--- src/rtl/laser_seq_pkg.sv ---
// -----------------------------------------------------------------------------
// laser_seq_pkg
// Shared definitions for the laser arm sequencer:
//   - state_e       : FSM state encodings (also the state_o readback value)
//   - FL_*          : bit positions inside the 5-bit fault_latched vector
//   - CNT_W         : width of every internal cycle counter
//   - last_count()  : terminal count for a cycle parameter (0 behaves as 1)
//   - sat_inc()     : saturating counter increment
// -----------------------------------------------------------------------------
package laser_seq_pkg;

  localparam int CNT_W = 32;
  localparam int FL_W  = 5;

  localparam int FL_PW   = 0;
  localparam int FL_RATE = 1;
  localparam int FL_PEAK = 2;
  localparam int FL_PWR  = 3;
  localparam int FL_WDT  = 4;

  typedef enum logic [2:0] {
    ST_OFF      = 3'd0,
    ST_PG_WAIT  = 3'd1,
    ST_SETTLE   = 3'd2,
    ST_ARMED    = 3'd3,
    ST_FAULT    = 3'd4,
    ST_COOLDOWN = 3'd5
  } state_e;

  // Counters start at 0 on state entry, so an N-cycle wait ends when the
  // counter holds N-1. A zero parameter is treated as a one-cycle wait.
  function automatic logic [CNT_W-1:0] last_count(input int unsigned cycles);
    if (cycles == 32'd0) begin
      return {CNT_W{1'b0}};
    end else begin
      return CNT_W'(cycles - 32'd1);
    end
  endfunction

  function automatic logic [CNT_W-1:0] sat_inc(input logic [CNT_W-1:0] v);
    if (&v) begin
      return v;
    end else begin
      return v + {{(CNT_W-1){1'b0}}, 1'b1};
    end
  endfunction

endpackage

--- src/rtl/seq_watchdog.sv ---
// -----------------------------------------------------------------------------
// seq_watchdog
// Kick/reload watchdog used while the laser is armed.
// Ports:
//   clk_i     system clock
//   rst_i     asynchronous active-high reset
//   run_i     counter runs while high, held at zero while low
//   kick_i    single-cycle kick, reloads the counter
//   expire_o  high in the cycle whose edge would complete WDT_CYCLES
//             cycles without a kick (combinational, feeds the FSM)
// -----------------------------------------------------------------------------
module seq_watchdog
  import laser_seq_pkg::*;
#(
  parameter int unsigned WDT_CYCLES = 32'd25000000
) (
  input  logic clk_i,
  input  logic rst_i,
  input  logic run_i,
  input  logic kick_i,
  output logic expire_o
);

  localparam logic [CNT_W-1:0] WDT_LAST = last_count(WDT_CYCLES);

  logic [CNT_W-1:0] cnt_q, cnt_d;

  // Hold at zero when not running so ARMED entry always starts a fresh count;
  // a kick in the expiry cycle wins over the expiry.
  always_comb begin
    cnt_d    = sat_inc(cnt_q);
    expire_o = 1'b0;
    if (!run_i || kick_i) begin
      cnt_d = {CNT_W{1'b0}};
    end else begin
      expire_o = (cnt_q >= WDT_LAST);
    end
  end

  always_ff @(posedge clk_i or posedge rst_i) begin
    if (rst_i) begin
      cnt_q <= {CNT_W{1'b0}};
    end else begin
      cnt_q <= cnt_d;
    end
  end

endmodule

--- src/rtl/laser_arm_sequencer.sv ---
// -----------------------------------------------------------------------------
// laser_arm_sequencer
// Owns the decision of when the laser may emit: power-up debounce, settle,
// arming, fault latching/shutdown, host fault clear and cooldown.
// Optional feature macro: LASER_SEQ_WATCHDOG_EN (armed-state host watchdog).
// Ports:
//   clk, rst        25 MHz clock, asynchronous active-high reset
//   enable_req      host enable level
//   clear_req       host fault-clear pulse (honoured only in FAULT with
//                   enable_req low)
//   wdt_kick        host watchdog kick pulse (watchdog builds only)
//   pwr_good        synchronized laser supply good
//   fault_in[2:0]   checker fail levels: pulse width, rate, peak current
//   laser_pwr_en    laser supply enable (registered)
//   ta_shutdown     TA shutdown, 1 inhibits emission (registered)
//   armed           high only in ARMED (registered)
//   clear_out       one-cycle clear pulse to the checkers (registered)
//   fault_latched   {wdt, pwr lost, peak, rate, pw} latched faults
//   state_o         current state encoding
// -----------------------------------------------------------------------------
module laser_arm_sequencer
  import laser_seq_pkg::*;
#(
  parameter int unsigned PG_DEBOUNCE     = 32'd250,
  parameter int unsigned SETTLE_CYCLES   = 32'd25000,
  parameter int unsigned COOLDOWN_CYCLES = 32'd250000,
  parameter int unsigned WDT_CYCLES      = 32'd25000000
) (
  input  logic            clk,
  input  logic            rst,
  input  logic            enable_req,
  input  logic            clear_req,
  input  logic            wdt_kick,
  input  logic            pwr_good,
  input  logic [2:0]      fault_in,
  output logic            laser_pwr_en,
  output logic            ta_shutdown,
  output logic            armed,
  output logic            clear_out,
  output logic [FL_W-1:0] fault_latched,
  output logic [2:0]      state_o
);

  localparam logic [CNT_W-1:0] PG_LAST     = last_count(PG_DEBOUNCE);
  localparam logic [CNT_W-1:0] SETTLE_LAST = last_count(SETTLE_CYCLES);
  localparam logic [CNT_W-1:0] COOL_LAST   = last_count(COOLDOWN_CYCLES);

  state_e            state_q, state_d;
  logic [CNT_W-1:0]  cnt_q, cnt_d;
  logic [FL_W-1:0]   fl_q, fl_d;
  logic              pwr_en_q, pwr_en_d;
  logic              shdn_q, shdn_d;
  logic              armed_q, armed_d;
  logic              clr_q, clr_d;
  logic              wdt_run_s;
  logic              wdt_expire_s;
  logic [FL_W-1:0]   src_s;

  assign wdt_run_s = (state_q == ST_ARMED);

`ifdef LASER_SEQ_WATCHDOG_EN
  seq_watchdog #(
    .WDT_CYCLES (WDT_CYCLES)
  ) u_wdt (
    .clk_i    (clk),
    .rst_i    (rst),
    .run_i    (wdt_run_s),
    .kick_i   (wdt_kick),
    .expire_o (wdt_expire_s)
  );
`else
  logic unused_wdt_s;
  assign unused_wdt_s = wdt_kick ^ wdt_run_s;
  assign wdt_expire_s = 1'b0;
`endif

  // Fault sources visible this cycle; the watchdog bit can only be set in ARMED.
  assign src_s = {wdt_expire_s, ~pwr_good, fault_in};

  // Next-state, counter, fault latch and next-output logic.
  always_comb begin
    state_d = state_q;
    cnt_d   = sat_inc(cnt_q);
    fl_d    = fl_q;
    clr_d   = 1'b0;

    case (state_q)
      ST_OFF: begin
        // Faults here only block arming; nothing latches.
        if (enable_req && (fl_q == {FL_W{1'b0}}) && (fault_in == 3'b000)) begin
          state_d = ST_PG_WAIT;
        end else begin
          state_d = ST_OFF;
        end
      end
      ST_PG_WAIT: begin
        if (!pwr_good) begin
          cnt_d = {CNT_W{1'b0}};
        end else begin
          cnt_d = sat_inc(cnt_q);
        end
        if (!enable_req) begin
          state_d = ST_OFF;
        end else if (pwr_good && (cnt_q >= PG_LAST)) begin
          state_d = ST_SETTLE;
        end else begin
          state_d = ST_PG_WAIT;
        end
      end
      ST_SETTLE: begin
        if (|src_s) begin
          fl_d    = fl_q | src_s;
          state_d = ST_FAULT;
        end else if (!enable_req) begin
          state_d = ST_COOLDOWN;
        end else if (cnt_q >= SETTLE_LAST) begin
          state_d = ST_ARMED;
        end else begin
          state_d = ST_SETTLE;
        end
      end
      ST_ARMED: begin
        if (|src_s) begin
          fl_d    = fl_q | src_s;
          state_d = ST_FAULT;
        end else if (!enable_req) begin
          state_d = ST_COOLDOWN;
        end else begin
          state_d = ST_ARMED;
        end
      end
      ST_FAULT: begin
        // A clear in the same cycle as a new source wins: the checkers are
        // cleared too, and anything still high re-latches after cooldown.
        if (clear_req && !enable_req) begin
          fl_d    = {FL_W{1'b0}};
          clr_d   = 1'b1;
          state_d = ST_COOLDOWN;
        end else begin
          fl_d    = fl_q | src_s;
          state_d = ST_FAULT;
        end
      end
      ST_COOLDOWN: begin
        if (cnt_q >= COOL_LAST) begin
          if (|fault_in) begin
            fl_d    = fl_q | {2'b00, fault_in};
            state_d = ST_FAULT;
          end else begin
            state_d = ST_OFF;
          end
        end else begin
          state_d = ST_COOLDOWN;
        end
      end
      default: begin
        state_d = ST_FAULT;
      end
    endcase

    if (state_d != state_q) begin
      cnt_d = {CNT_W{1'b0}};
    end else begin
      cnt_d = cnt_d;
    end

    // Outputs are decoded from the next state so they change on the same edge.
    pwr_en_d  = (state_d == ST_SETTLE) || (state_d == ST_ARMED);
    shdn_d    = (state_d != ST_ARMED);
    armed_d   = (state_d == ST_ARMED);
  end

  // State, counter, fault latch and output registers.
  always_ff @(posedge clk or posedge rst) begin
    if (rst) begin
      state_q  <= ST_OFF;
      cnt_q    <= {CNT_W{1'b0}};
      fl_q     <= {FL_W{1'b0}};
      pwr_en_q <= 1'b0;
      shdn_q   <= 1'b1;
      armed_q  <= 1'b0;
      clr_q    <= 1'b0;
    end else begin
      state_q  <= state_d;
      cnt_q    <= cnt_d;
      fl_q     <= fl_d;
      pwr_en_q <= pwr_en_d;
      shdn_q   <= shdn_d;
      armed_q  <= armed_d;
      clr_q    <= clr_d;
    end
  end

  assign laser_pwr_en  = pwr_en_q;
  assign ta_shutdown   = shdn_q;
  assign armed         = armed_q;
  assign clear_out     = clr_q;
  assign fault_latched = fl_q;
  assign state_o       = state_q;

endmodule

--- config.mk ---
export PLATFORM = ihp-sg13g2
export DESIGN_NAME = laser_arm_sequencer
export DESIGN_NICKNAME = d
export VERILOG_FILES = /design/src/rtl/laser_seq_pkg.sv /design/src/rtl/seq_watchdog.sv /design/src/rtl/laser_arm_sequencer.sv
export SDC_FILE = /design/constraint.sdc
export NUM_CORES = 1
export LEC_CHECK = 0
export BUFFER_PORTS_ARGS = -buffer_cell sg13g2_buf_2
export CAP_MARGIN = 0
export CORE_UTILIZATION = 40
export DETAILED_ROUTE_END_ITERATION = 7
export HOLD_SLACK_MARGIN = 0.06
export PLACE_DENSITY = 0.62
export SLEW_MARGIN = 30
export SYNTH_ARGS = -nofsm -noshare
export SYNTH_HDL_FRONTEND = slang
export SYNTH_SLANG_ARGS = --single-unit
--- constraint.sdc ---
create_clock -name clk -period 3.6 [get_ports clk]
set_clock_uncertainty 0.05 [all_clocks]
set_input_delay 0.72 -clock clk [delete_from_list [all_inputs] [get_ports clk]]
set_output_delay 0.72 -clock clk [all_outputs]
set_load 0.03 [all_outputs]
Yosys cells after proc, flatten, opt, wreduce, memory -nomap -nowiden
Cells that the tools add are included.
Word-level totals
  input port bits: 9
  register bits: 44
  output and inout port bits: 12
  logic and storage cells: 64
Cells by class
  eq/ne operators: 12
  order comparisons: 3
  reduce and logical (&&, ||, !) cells: 15
  bitwise gates (word level): 3
  $add $sub $neg: 1
  muxes and demuxes: 23
Operators with widths (count)
  32-bit 2-to-1 mux: 4
  32-bit by 1-bit adder with 32-bit output, second input constant: 1
  32-bit by 15-bit >= comparator with 1-bit output, second input constant: 1
  32-bit by 18-bit >= comparator with 1-bit output, second input constant: 1
  32-bit by 8-bit >= comparator with 1-bit output, second input constant: 1
  32-bit AND reduction: 1
  5-bit 2-to-1 mux: 4
  3-bit 2-to-1 mux: 6
  3-bit case mux with 6 select lines: 1
  5-bit case mux with 3 select lines: 1
  3-bit by 2-bit == test with 1-bit output, second input constant: 4
  3-bit == test, second input constant: 2
  3-bit zero test: 2
  5-bit zero test: 1
  1-bit 2-to-1 mux: 5
  5-bit by 3-bit OR with 5-bit output: 1
  5-bit by 4-bit OR with 5-bit output: 1
  1-bit logical AND: 4
  2-bit 2-to-1 mux: 2
  2-bit inequality test, second input constant: 2
  4-bit AND reduction: 1
  4-bit OR reduction: 1
  3-bit by 1-bit == test with 1-bit output, second input constant: 1
  3-bit by 2-bit inequality test with 1-bit output, second input constant: 1
  8 further kinds: 8

Depth between registers and ports, before layout
Gate-level depths: netlist of the first run.
  word-level depth: 7
  gate-level depth with buffers: 9
  mapped depth without buffers: 6

Worst setup path before layout of the first run
No wires, ideal clock.
  kind: input -> register
  start point: input port fault_in[2]
  end point: register cnt_q[29]
  stages: 8
  path slack: 1.715 ns
  data required time: 3.411 ns
  setup time: 0.139 ns
  data arrival time: 1.697 ns
  path buffers: 2
  cells stage by stage: nor3_2 -> and3_1 -> and3_1 -> a221oi_1 -> a21o_1 -> buf_8 -> buf_8 -> a221oi_1
On the way
  cells in the longest elaborated chain, start to end: 6
  elaborated cells on any way between the ends: 12
  classes of those cells: eq/ne: 1; mux: 7; reduce/logical: 4
RTL lines
  start: declaration: line laser_arm_sequencer.sv:35  | input logic [2:0] fault_in,
  3-bit OR reduction / 3-bit zero test (equally long branches): line laser_arm_sequencer.sv:146, laser_arm_sequencer.sv:90
  3-bit 2-to-1 mux / 1-bit logical AND (equally long branches): line laser_arm_sequencer.sv:146, laser_arm_sequencer.sv:90
  3-bit 2-to-1 mux / 1-bit 2-to-1 mux (equally long branches): line laser_arm_sequencer.sv:145, laser_arm_sequencer.sv:90
  3-bit case mux with 6 select lines *: line laser_arm_sequencer.sv:87  | case (state_q)
  3-bit inequality test *: line laser_arm_sequencer.sv:161  | if (state_d != state_q) begin
  32-bit 2-to-1 mux *: line laser_arm_sequencer.sv:161
  net cnt_d[29]: line laser_arm_sequencer.sv:49  | logic [CNT_W-1:0] cnt_q, cnt_d;
  end signal: assignment: line laser_arm_sequencer.sv:177  | cnt_q <= {CNT_W{1'b0}};
  end signal: assignment: line laser_arm_sequencer.sv:185  | cnt_q <= cnt_d;
  end: declaration: line laser_arm_sequencer.sv:49
Mark *: on every way through the listed nets, which the timed path passes. The rest lies on a longest branch.
A chain may end at the register's enable or synchronous reset.

Worst setup path in the final report of the first run
  start point: input port fault_in[2]
  end point: register cnt_q[28]
Same word-level chain as after synthesis.

==> metrics.csv, run 1 <==
stage,metric,value,unit
status,outcome,"complete, no violations",
final_layout,postLayoutCellArea,0.004723,mm2
die,dieWidth,140.9,um
setup_path,crit_arrival,2300,ps
sta,period_minus_slack,2268,ps
setup_path,cp_top_family,buffers and inverters,
power,p_total,0.001137,W
global_routing,grt_max_degree,9,
drt,post-route-drc-count,0,
sta,slew_viol_final,0,
global_routing,overflow,0,
setup_path,cp_num_buf_inv,4,
clock_tree,post-cts-setup-buffers,0,
synth,synth_nets,280,
clock_tree,cts.sinks,42,
setup_path,critPathMaxStageDelay,210,ps
clock_tree,cts_max_path_buffers,2,
sta,setup-violations-final,0,
setup_path,cp-start-kind,input port,
final_layout,layout-drive-gt1-share,11.73,%
drt,detail_route.wl_per_cell,25.29,um
synth,ys_ff_latch,42,
clock_tree,cts_tree,built,
sta,worstMarginPinSlew,432.2,ps
clock_tree,ctsHoldBuffers,0,
power,ir_drop,2764,uV
setup_path,r2r_cells,9,
run,drv_cap,0,
synth,syn_area_per_cell,16.54,um2
clock_tree,cts-buffers-inserted,9,
final_layout,syn2layout_area_growth,5.342,%
sta,slew_headroom,82.76,%
final_layout,diodes,0,
clock_tree,cts_max_level,3,
final_layout,final_cell_mix,"dfrbpq_1, inv_1, a22oi_1, nand2_1",
final_layout,final_common_cell,dfrbpq_1,
power,comb_power_share,18.3,%
clock_tree,cts_resized,0,
sta,drv_fanout,0,
die,die_area,0.01984,mm2
min_path,hold_path_class,reg -> reg,
placed_design,place_area,0.004560,mm2
placed_design,io_buffers,18,
drt,drt-pass1-iter-count,4,
setup_path,worstSetupPathDepth,10,
die,rows,27,
global_routing,grt_pass1_vias,2137,
die,core-area,0.01078,mm2
synth,ys_warn_count,1,
clock_tree,cts_root_buf,buf_4,
clock_tree,clock_latency,230,ps
drt,drt_iter0_drc,117,
synth,synth.distinct_cells,33,
setup_path,crit_type,in -> reg,
min_path,hold_depth,2,
global_routing,antenna_found_initial,0,
sta,setup_tns,0,ps
setup_path,cp_max_fo,8,
final_layout,nets,312,
placed_design,dp.cells,292,
drt,via_per_inst,6.844,
clock_tree,clk_pin_slew,40,ps
drt,drt_wl_total,7.764,mm
drt,vias,2101,
synth,ys_seq_area_share,45.90,%
sta,hold_ws,248.8,ps
power,power_density,240.7,mW/mm2
power,switching_share,24.15,%
synth,synthCells,271,
final_layout,fin_cells,307,
synth,netlist_area,0.004483,mm2
power,p_leak,392.5,nW
sta,hold_violations,0,
placed_design,dp_hpwl,5.771,mm
die,die_y,140.9,um
die,start_util,41.60,%
setup_path,path_common_cell,buf_1,
global_routing,grt_pass1_wl,12.68,mm
setup_path,path_cells,"buf_2, nor3_2, and3_1, and3_1, a221oi_1, a21oi_2, buf_1, buf_1, buf_1, a221oi_1",
power,p_int,0.0008617,W
setup_path,end_kind,register,
power,p_switching,0.0002745,W
setup_path,slowest_stage,buf_1,
global_routing,grt_use_total,5.579,%
die,n_tap_cell,0,
die,io_pins,21,
setup_path,worstPathRequired,3640,ps
power,seqPwrFrac,63.9,%
placed_design,routabilityCongestion,0.4511,
power,pwr-share-clk,17.7,%
drt,ant_nets,0,
sta,rsz0062_at_grt,no,
sta,period_share,63.01,%
sta,max_freq,440.8,MHz
synthesized netlist by cell type:
cell type	instances	area share, %
nand2_1	19	3.1
a21o_1	4	1.1
and3_1	5	1.4
buf_2	3	0.61
a21oi_1	18	3.6
nor2_1	14	2.3
buf_8	5	2.6
xor2_1	6	1.9
mux2_1	1	0.40
or4_1	3	0.97
dfrbpq_1	42	46
buf_4	3	0.97
a22oi_1	21	5.1
and4_1	2	0.65
nand4_1	9	2.2
nor4_2	6	2.9
nand3b_1	3	0.85
buf_1	4	0.65
a21oi_2	1	0.32
o21ai_1	11	2.2
or3_1	6	1.7
nor2b_1	5	1.0
nor4_1	7	1.7
xnor2_1	11	3.6
a221oi_1	9	2.9
or2_1	1	0.20
tielo	1	0.16
nand3_1	13	2.6
nand2_2	1	0.24
nor3_1	9	1.8
and2_1	7	1.4
inv_1	20	2.4
nor3_2	1	0.36
per-layer routing:
layer / wire, um / vias to the layer above / GRT usage [%]
Metal2: 4075 / 967 / 13.98
Metal5: 7 / - / 0
Metal1: - / 1086 / -
Metal3: 3504 / 46 / 8.844
Metal4: 177 / 2 / 0.09365
worst paths after layout:
| check | start | endpoint | slack, ps |
|---|---|---|---|
| worst min register to register | fault_latched[0]$_DFFE_PP0P_ | fault_latched[0]$_DFFE_PP0P_ | 250 |
| worst min-delay path | fault_latched[0]$_DFFE_PP0P_ | fault_latched[0]$_DFFE_PP0P_ | 250 |
| min in group asynchronous | rst | fault_latched[1]$_DFFE_PP0P_ | 810 |
| max in group asynchronous | rst | cnt_q[26]$_DFF_PP0_ | 2120 |
| worst max-delay path | fault_in[2] | cnt_q[28]$_DFF_PP0_ | 1330 |
| worst max register to register | cnt_q[23]$_DFF_PP0_ | cnt_q[4]$_DFF_PP0_ | 1370 |
flip-flops by register name, indices dropped and copies added (netlist names):
name,flops
cnt_q,32
armed,1
fault_latched,4
clear_out,1
state_o,2
ta_shutdown,1
laser_pwr_en,1
metrics by stage:
stage | utilization (%) | worst slack [ps]
finish | 43.82 | 1332
global route | 43.82 | 1171
CTS | 43.82 | 1329
detailed placement | 42.31 | 1096
global placement | 42.31 | 1127
floorplan | - | 1715
worst reg2reg max path: cells and delay by family (launching register included):
| family | cells | stage delay, ps |
|---|---|---|
| AND/OR/NAND/NOR | 3 | 610 |
| AO/OA/AOI/OAI | 3 | 620 |
| buffers and inverters | 3 | 600 |
| flip-flops | 1 | 220 |
final cells by class:
cell class	instances	area, um2
Clock buffer	9	130.6
Clock inverter	6	32.66
Fill cell	676	6055
Inverter	20	108.9
Multi-Input combinational cell	193	2092
Sequential cell	42	2058
Tie cell	1	7.258
Timing Repair Buffer	36	293.9
cells by family (layout without fill, tap and decap cells):
group / after synthesis / count (layout) / share of synthesized area, %
flip-flops: 42 / 42 / 45.90
AO/OA/AOI/OAI: 64 / 64 / 15.32
AND/OR/NAND/NOR: 111 / 111 / 25.42
XOR/XNOR: 17 / 17 / 5.505
multiplexers: 1 / 1 / 0.4048
other: 1 / 1 / 0.1619
buffers and inverters: 35 / 71 / 7.286
power by group through the flow:
stage | logic (W) | registers (W) | clock network (W)
floorplan | 0.000140 | 0.000753 | 0
global placement | 0.000205 | 0.000733 | 0
detailed placement | 0.000208 | 0.000734 | 0
CTS | 0.000210 | 0.000726 | 0.000208
global route | 0.000230 | 0.000733 | 0.000230
finish | 0.000208 | 0.000727 | 0.000202
Note: power is estimated with default switching activity, not from simulation.
==> run 2, diff against run 1 <==
==> constraint.sdc (replaced) <==
create_clock -name clk -period 2.2 [get_ports clk]
set_clock_uncertainty 0.05 [all_clocks]
set_input_delay 0.44 -clock clk [delete_from_list [all_inputs] [get_ports clk]]
set_output_delay 0.44 -clock clk [all_outputs]
set_load 0.03 [all_outputs]
==> metrics.csv, run 2 (same netlist as run 1, synthesis figures left out) <==
stage,metric,value,unit,change
placed_design,pre_cts_slack,272.6,ps,was 1096 ps
global_routing,grt_max_degree,9,,unchanged
drt,post-route-drc-count,0,,unchanged
clock_tree,cts.sinks,42,,unchanged
die,core-area,0.01078,mm2,unchanged
drt,metal2Wirelength,4.183,mm,was 4.075 mm
final_layout,postLayoutCellArea,0.004768,mm2,was 0.004723 mm2
die,die_y,140.9,um,unchanged
die,start_util,41.60,%,unchanged
clock_tree,cts_root_buf,buf_4,,unchanged
power,p_leak,392.0,nW,was 392.5 nW
placed_design,dp_hpwl,5.877,mm,was 5.771 mm
final_layout,largest_register_ffs,32,,unchanged
sta,hold_violations,0,,unchanged
final_layout,final_cell_mix,"dfrbpq_1, inv_1, buf_1, a22oi_1",,"was dfrbpq_1, inv_1, a22oi_1, nand2_1"
sta,period_minus_slack,1918,ps,
die,rows,27,,unchanged
placed_design,routabilityCongestion,0.4513,,was 0.4511
setup_path,cp_max_fo,8,,unchanged
global_routing,grt_pass1_vias,2199,,was 2137
clock_tree,cts_max_path_buffers,2,,unchanged
power,ir_drop,3761,uV,was 2764 uV
global_routing,grt_use_total,5.707,%,was 5.579%
final_layout,largest_register,cnt_q,,unchanged
global_routing,antenna_found_initial,0,,unchanged
die,dieWidth,140.9,um,unchanged
placed_design,io_buffers,18,,unchanged
sta,slew_headroom,84.91,%,was 82.76%
clock_tree,clock_latency,230,ps,about the same
clock_tree,cts_max_level,3,,unchanged
drt,highest_layer,Metal4,,was Metal5
final_layout,diodes,0,,unchanged
clock_tree,ctsHoldBuffers,0,,unchanged
status,outcome,"complete, no violations",,unchanged
sta,setup_ws,282.1,ps,was 1332 ps
sta,drv_fanout,0,,unchanged
final_layout,layout-drive-gt1-share,11.82,%,was 11.73%
min_path,hold_path_class,reg -> reg,,unchanged
sta,period_share,87.18,%,
clock_tree,cts_resized,0,,unchanged
setup_path,worstPathRequired,2250,ps,was 3640 ps
global_routing,grt_pass1_wl,12.87,mm,was 12.68 mm
clock_tree,cts-buffers-inserted,9,,unchanged
drt,ant_nets,0,,unchanged
drt,wl_metal4,95,um,was 177 um
drt,drt_iter0_drc,104,,was 117
sta,setup-violations-final,0,,unchanged
drt,metal3_length,3.459,mm,was 3.504 mm
final_layout,final_common_cell,dfrbpq_1,,unchanged
drt,drt_wl_total,7.738,mm,was 7.764 mm
die,n_tap_cell,0,,unchanged
clock_tree,clk_pin_slew,40,ps,about the same
drt,detail_route.wl_per_cell,24.72,um,was 25.29 um
sta,worstMarginPinSlew,378.4,ps,was 432.2 ps
clock_tree,post-cts-setup-buffers,0,,unchanged
setup_path,crit_type,reg -> reg,,was in -> reg
placed_design,place_area,0.004605,mm2,was 0.004560 mm2
setup_path,end_kind,register,,unchanged
drt,via_per_inst,6.661,,was 6.844
global_routing,overflow,0,,unchanged
die,die_area,0.01984,mm2,unchanged
power,power_density,392.2,mW/mm2,was 240.7 mW/mm2
die,io_pins,21,,unchanged
run,drv_cap,0,,unchanged
final_layout,nets,318,,was 312
sta,max_freq,521.4,MHz,
setup_path,crit_arrival,1970,ps,was 2300 ps
setup_path,cp-start-kind,register,,was input port
sta,slew_viol_final,0,,unchanged
sta,rsz0062_at_grt,no,,unchanged
final_layout,syn2layout_area_growth,6.354,%,was 5.342%
sta,setup_tns,0,ps,unchanged
clock_tree,cts_tree,built,,unchanged
drt,vias,2085,,was 2101
drt,drt-pass1-iter-count,4,,unchanged
[run 2: path summary, 6_finish.rpt]
| check | start | to | slack, ps | cells after the start |
|---|---|---|---|---|
| worst min-delay path | fault_latched[1]$_DFFE_PP0P_ | fault_latched[1]$_DFFE_PP0P_ | 250 | 2 |
| min in group asynchronous | rst | ta_shutdown$_DFF_PP1_ | 510 | 2 |
| worst max-delay path | cnt_q[23]$_DFF_PP0_ | cnt_q[23]$_DFF_PP0_ | 280 | 8 |
| worst min register to register | fault_latched[1]$_DFFE_PP0P_ | fault_latched[1]$_DFFE_PP0P_ | 250 | 2 |
| worst max register to register | cnt_q[23]$_DFF_PP0_ | cnt_q[23]$_DFF_PP0_ | 280 | 8 |
| max in group asynchronous | rst | cnt_q[27]$_DFF_PP0_ | 1140 | 4 |
[run 2: worst max-delay path, cell delays in order, from the launching register on]
cell and delay [ps]:
dfrbpq_1 220, nor4_2 160, nand3b_1 250, or3_1 200, a221oi_1 260, a21o_1 230, buf_1 190, buf_1 150
a22oi_1 90
[run 2: metrics by stage]
stage / std cells / utilization [%] / hold WS [ps] / total power, W
floorplan: 271 / - / 247.2 / 0.001461
global placement: 298 / 42.73 / 237.2 / 0.001539
detailed placement: 298 / 42.73 / 241.5 / 0.001545
CTS: 313 / 44.24 / 255.2 / 0.001882
global route: 313 / 44.24 / 289.2 / 0.001961
finish: 313 / 44.24 / 253.5 / 0.001870
[run 2: layer usage]
metal,track usage (%),vias to the layer above
Metal1,-,1100
Metal3,9.398,11
Metal2,13.93,974
Metal5,0,-
Metal4,0,0
[run 2: final cells by class]
class,instances,area (um2)
Clock buffer,9,130.6
Clock inverter,6,32.66
Fill cell,666,6009
Inverter,20,108.9
Multi-Input combinational cell,193,2092
Sequential cell,42,2058
Tie cell,1,7.258
Timing Repair Buffer,42,339.3
[run 2: power breakdown]
part	internal [W]	total, W	switching (W)
Sequential	0.00113	0.00119	0.0000537
Combinational	0.000120	0.000347	0.000226
Clock	0.000158	0.000335	0.000176
==> run 3, diff against run 2 <==
--- a/config.mk
+++ b/config.mk
@@ -5,6 +5,7 @@
 export SDC_FILE = /design/constraint.sdc
 export NUM_CORES = 1
 export LEC_CHECK = 0
+export ABC_AREA = 1
 export BUFFER_PORTS_ARGS = -buffer_cell sg13g2_buf_2
 export CAP_MARGIN = 0
 export CORE_UTILIZATION = 40
==> metrics.csv, run 3 <==
stage,metric,value,unit,change
global_routing,grt_pass1_vias,2013,,was 2199
placed_design,io_buffers,18,,unchanged
global_routing,antenna_found_initial,0,,unchanged
clock_tree,cts_root_buf,buf_4,,unchanged
min_path,holdCritStartpoint,fault_latched[0]$_DFFE_PP0P_,,was fault_latched[1]$_DFFE_PP0P_
synth,synth_area_leaders,"dfrbpq_1, a21oi_1, nand2_1",,"was dfrbpq_1, a22oi_1, a21oi_1"
sta,period_share,88.36,%,was 87.18%
sta,max_freq,514.4,MHz,was 521.4 MHz
sta,setup-violations-final,0,,unchanged
die,io_pins,21,,unchanged
setup_path,crit_arrival,2000,ps,was 1970 ps
synth,syn_area_per_cell,14.48,um2,was 16.54 um2
synth,synth_top_area_share,48.84,%,was 45.90%
final_layout,nets,340,,was 318
setup_path,cp_max_fo,5,,was 8
die,dieWidth,137.6,um,was 140.9 um
setup_path,cp-start-kind,register,,unchanged
clock_tree,cts.sinks,42,,unchanged
die,die_area,0.01894,mm2,was 0.01984 mm2
sta,slew_headroom,89.36,%,was 84.91%
clock_tree,cts_tree,built,,unchanged
setup_path,cp-endpoint,cnt_q[30]$_DFF_PP0_,,was cnt_q[23]$_DFF_PP0_
setup_path,worstReg2RegEnd,cnt_q[30]$_DFF_PP0_,,was cnt_q[23]$_DFF_PP0_
final_layout,syn2layout_area_growth,9.561,%,was 6.354%
die,start_util,41.93,%,was 41.60%
die,rows,26,,was 27
final_layout,largest_register_ffs,32,,unchanged
global_routing,grt_use_total,5.336,%,was 5.707%
die,core-area,0.01005,mm2,was 0.01078 mm2
synth,ys_ff_latch,42,,unchanged
clock_tree,clock_latency,230,ps,about the same
drt,ant_nets,0,,unchanged
final_layout,layout-drive-gt1-share,12.24,%,was 11.82%
synth,synth_nets,300,,was 280
synth,ys_seq_area_share,48.84,%,was 45.90%
run,drv_cap,0,,unchanged
clock_tree,cts_max_level,3,,unchanged
setup_path,worstPathRequired,2260,ps,was 2250 ps
clock_tree,cts-buffers-inserted,9,,unchanged
sta,slew_viol_final,0,,unchanged
sta,drv_fanout,0,,unchanged
final_layout,largest_register,cnt_q,,unchanged
synth,netlist_top_cells_count,"inv_1, dfrbpq_1, a21oi_1, nand2_1, nor2_1",,"was dfrbpq_1, a22oi_1, inv_1"
drt,vias,1945,,was 2085
synth,synth.distinct_cells,25,,was 33
synth,netlist_area,0.004213,mm2,was 0.004483 mm2
drt,drt_wl_total,6.913,mm,was 7.738 mm
power,ir_drop,3176,uV,was 3761 uV
setup_path,worstSetupStartpoint,cnt_q[0]$_DFF_PP0_,,was cnt_q[23]$_DFF_PP0_
synth,synth_most_common_cell,inv_1,,was dfrbpq_1
final_layout,fillers,615,,was 666
sta,period_minus_slack,1944,ps,was 1918 ps
sta,hold_violations,0,,unchanged
placed_design,routabilityCongestion,0.4464,,was 0.4513
setup_path,timing.rr.start,cnt_q[0]$_DFF_PP0_,,was cnt_q[23]$_DFF_PP0_
clock_tree,cts_resized,0,,unchanged
min_path,hold_path_class,reg -> reg,,unchanged
setup_path,end_kind,register,,unchanged
synth,synthCells,291,,was 271
drt,post-route-drc-count,0,,unchanged
global_routing,grt_pass1_wl,11.75,mm,was 12.87 mm
die,die_y,137.6,um,was 140.9 um
die,n_tap_cell,0,,unchanged
drt,drt-pass1-iter-count,4,,unchanged
synth,synth_top_area_cell,dfrbpq_1,,unchanged
placed_design,dp_hpwl,5.215,mm,was 5.877 mm
sta,rsz0062_at_grt,no,,unchanged
clock_tree,clk_pin_slew,50,ps,was 40 ps
setup_path,r2r_cells,11,,was 8
clock_tree,ctsHoldBuffers,0,,unchanged
final_layout,final_common_cell,inv_1,,was dfrbpq_1
drt,drt_iter0_drc,116,,was 104
setup_path,crit_type,reg -> reg,,unchanged
power,p_leak,356.4,nW,was 392.0 nW
drt,detail_route.wl_per_cell,20.64,um,was 24.72 um
synth,ys_warn_count,1,,unchanged
clock_tree,cts_max_path_buffers,2,,unchanged
global_routing,overflow,0,,unchanged
final_layout,final_cell_mix,"inv_1, dfrbpq_1, nand2_1, a21oi_1, buf_2",,"was dfrbpq_1, inv_1, buf_1, a22oi_1"
clock_tree,post-cts-setup-buffers,0,,unchanged
setup_path,reg2reg_slack,260,ps,was 280 ps
sta,worstMarginPinSlew,266.8,ps,was 378.4 ps
sta,setup_tns,0,ps,unchanged
status,outcome,"complete, no violations",,unchanged
final_layout,diodes,0,,unchanged
synth,synth_ff_type,dfrbpq_1,,unchanged
power,power_density,298.2,mW/mm2,was 392.2 mW/mm2
global_routing,grt_max_degree,9,,unchanged
placed_design,pre_cts_slack,142.0,ps,was 272.6 ps
drt,via_per_inst,5.806,,was 6.661
final_layout,fin_util,45.94,%,was 44.24%
sta,setup_ws,256.2,ps,was 282.1 ps
run 3: area by class of cell:
type                            count  area (um2)  area share, %
Clock buffer                        9       130.6          2.830
Clock inverter                      6       32.66         0.7075
Inverter                           48       261.3          5.660
Multi-Input combinational cell    191        1805          39.11
Sequential cell                    42        2058          44.58
Tie cell                            1       7.258         0.1572
Timing Repair Buffer               38       321.1          6.958
run 3: how the worst min path moves through the flow:
stage                                         endpoint  slack [ps]  cells past startpoint
after floorplan                     cnt_q[0]$_DFF_PP0_         230                      1
after CTS                 fault_latched[1]$_DFFE_PP0P_         260                      2
after global placement    fault_latched[2]$_DFFE_PP0P_         240                      2
after global routing      fault_latched[2]$_DFFE_PP0P_         270                      2
final                     fault_latched[0]$_DFFE_PP0P_         250                      2
after detailed placement  fault_latched[1]$_DFFE_PP0P_         240                      2
run 3: per-stage QoR:
stage	hold WS, ps	power, W	std cells	area, um2
after global placement	237.6	0.001052	319	4438
final	250.5	0.001376	335	4616
after detailed placement	244.3	0.001052	319	4438
after global routing	272.1	0.001424	335	4616
after floorplan	233.9	0.001041	291	4213
after CTS	256.3	0.001390	334	4601
run 3: logic make-up (layout without fill, tap and decap cells):
kind of cell | Yosys count | count (layout) | share of synthesized area, %
simple gates | 130 | 130 | 27.99
buf+inv | 57 | 101 | 8.140
compound gates | 49 | 49 | 10.72
flops | 42 | 42 | 48.84
xor+xnor | 12 | 12 | 4.134
other cells | 1 | 1 | 0.1723
run 3: report_power, final:
part | total, W | internal, W | switching [W]
Clock | 0.000338 | 0.000159 | 0.000180
Combinational | 0.0000216 | 0.00000608 | 0.0000154
Sequential | 0.00102 | 0.00102 | 0.000000430
Total | 0.00138 | 0.00118 | 0.000195
run 3: routing by layer:
| layer | up-vias | global-route usage [%] | routed length [um] | share of wire, % |
|---|---|---|---|---|
| Metal3 | 24 | 7.671 | 2749 | 40 |
| Metal2 | 846 | 14.55 | 4060 | 59 |
| Metal1 | 1075 | - | - | - |
| Metal5 | - | 0 | 0 | 0 |
| Metal4 | 0 | 0 | 103 | 1.5 |
run 3: worst max-delay path, stage by stage (launching register included):
cell	delay (ps)
dfrbpq_1	220
nand3_1	160
nor3_2	140
nand4_1	230
nor3_2	170
nand4_1	180
nor3_2	220
nand2_2	120
nor2b_2	110
nand2b_2	90
o21ai_1	100
nor2_1	40
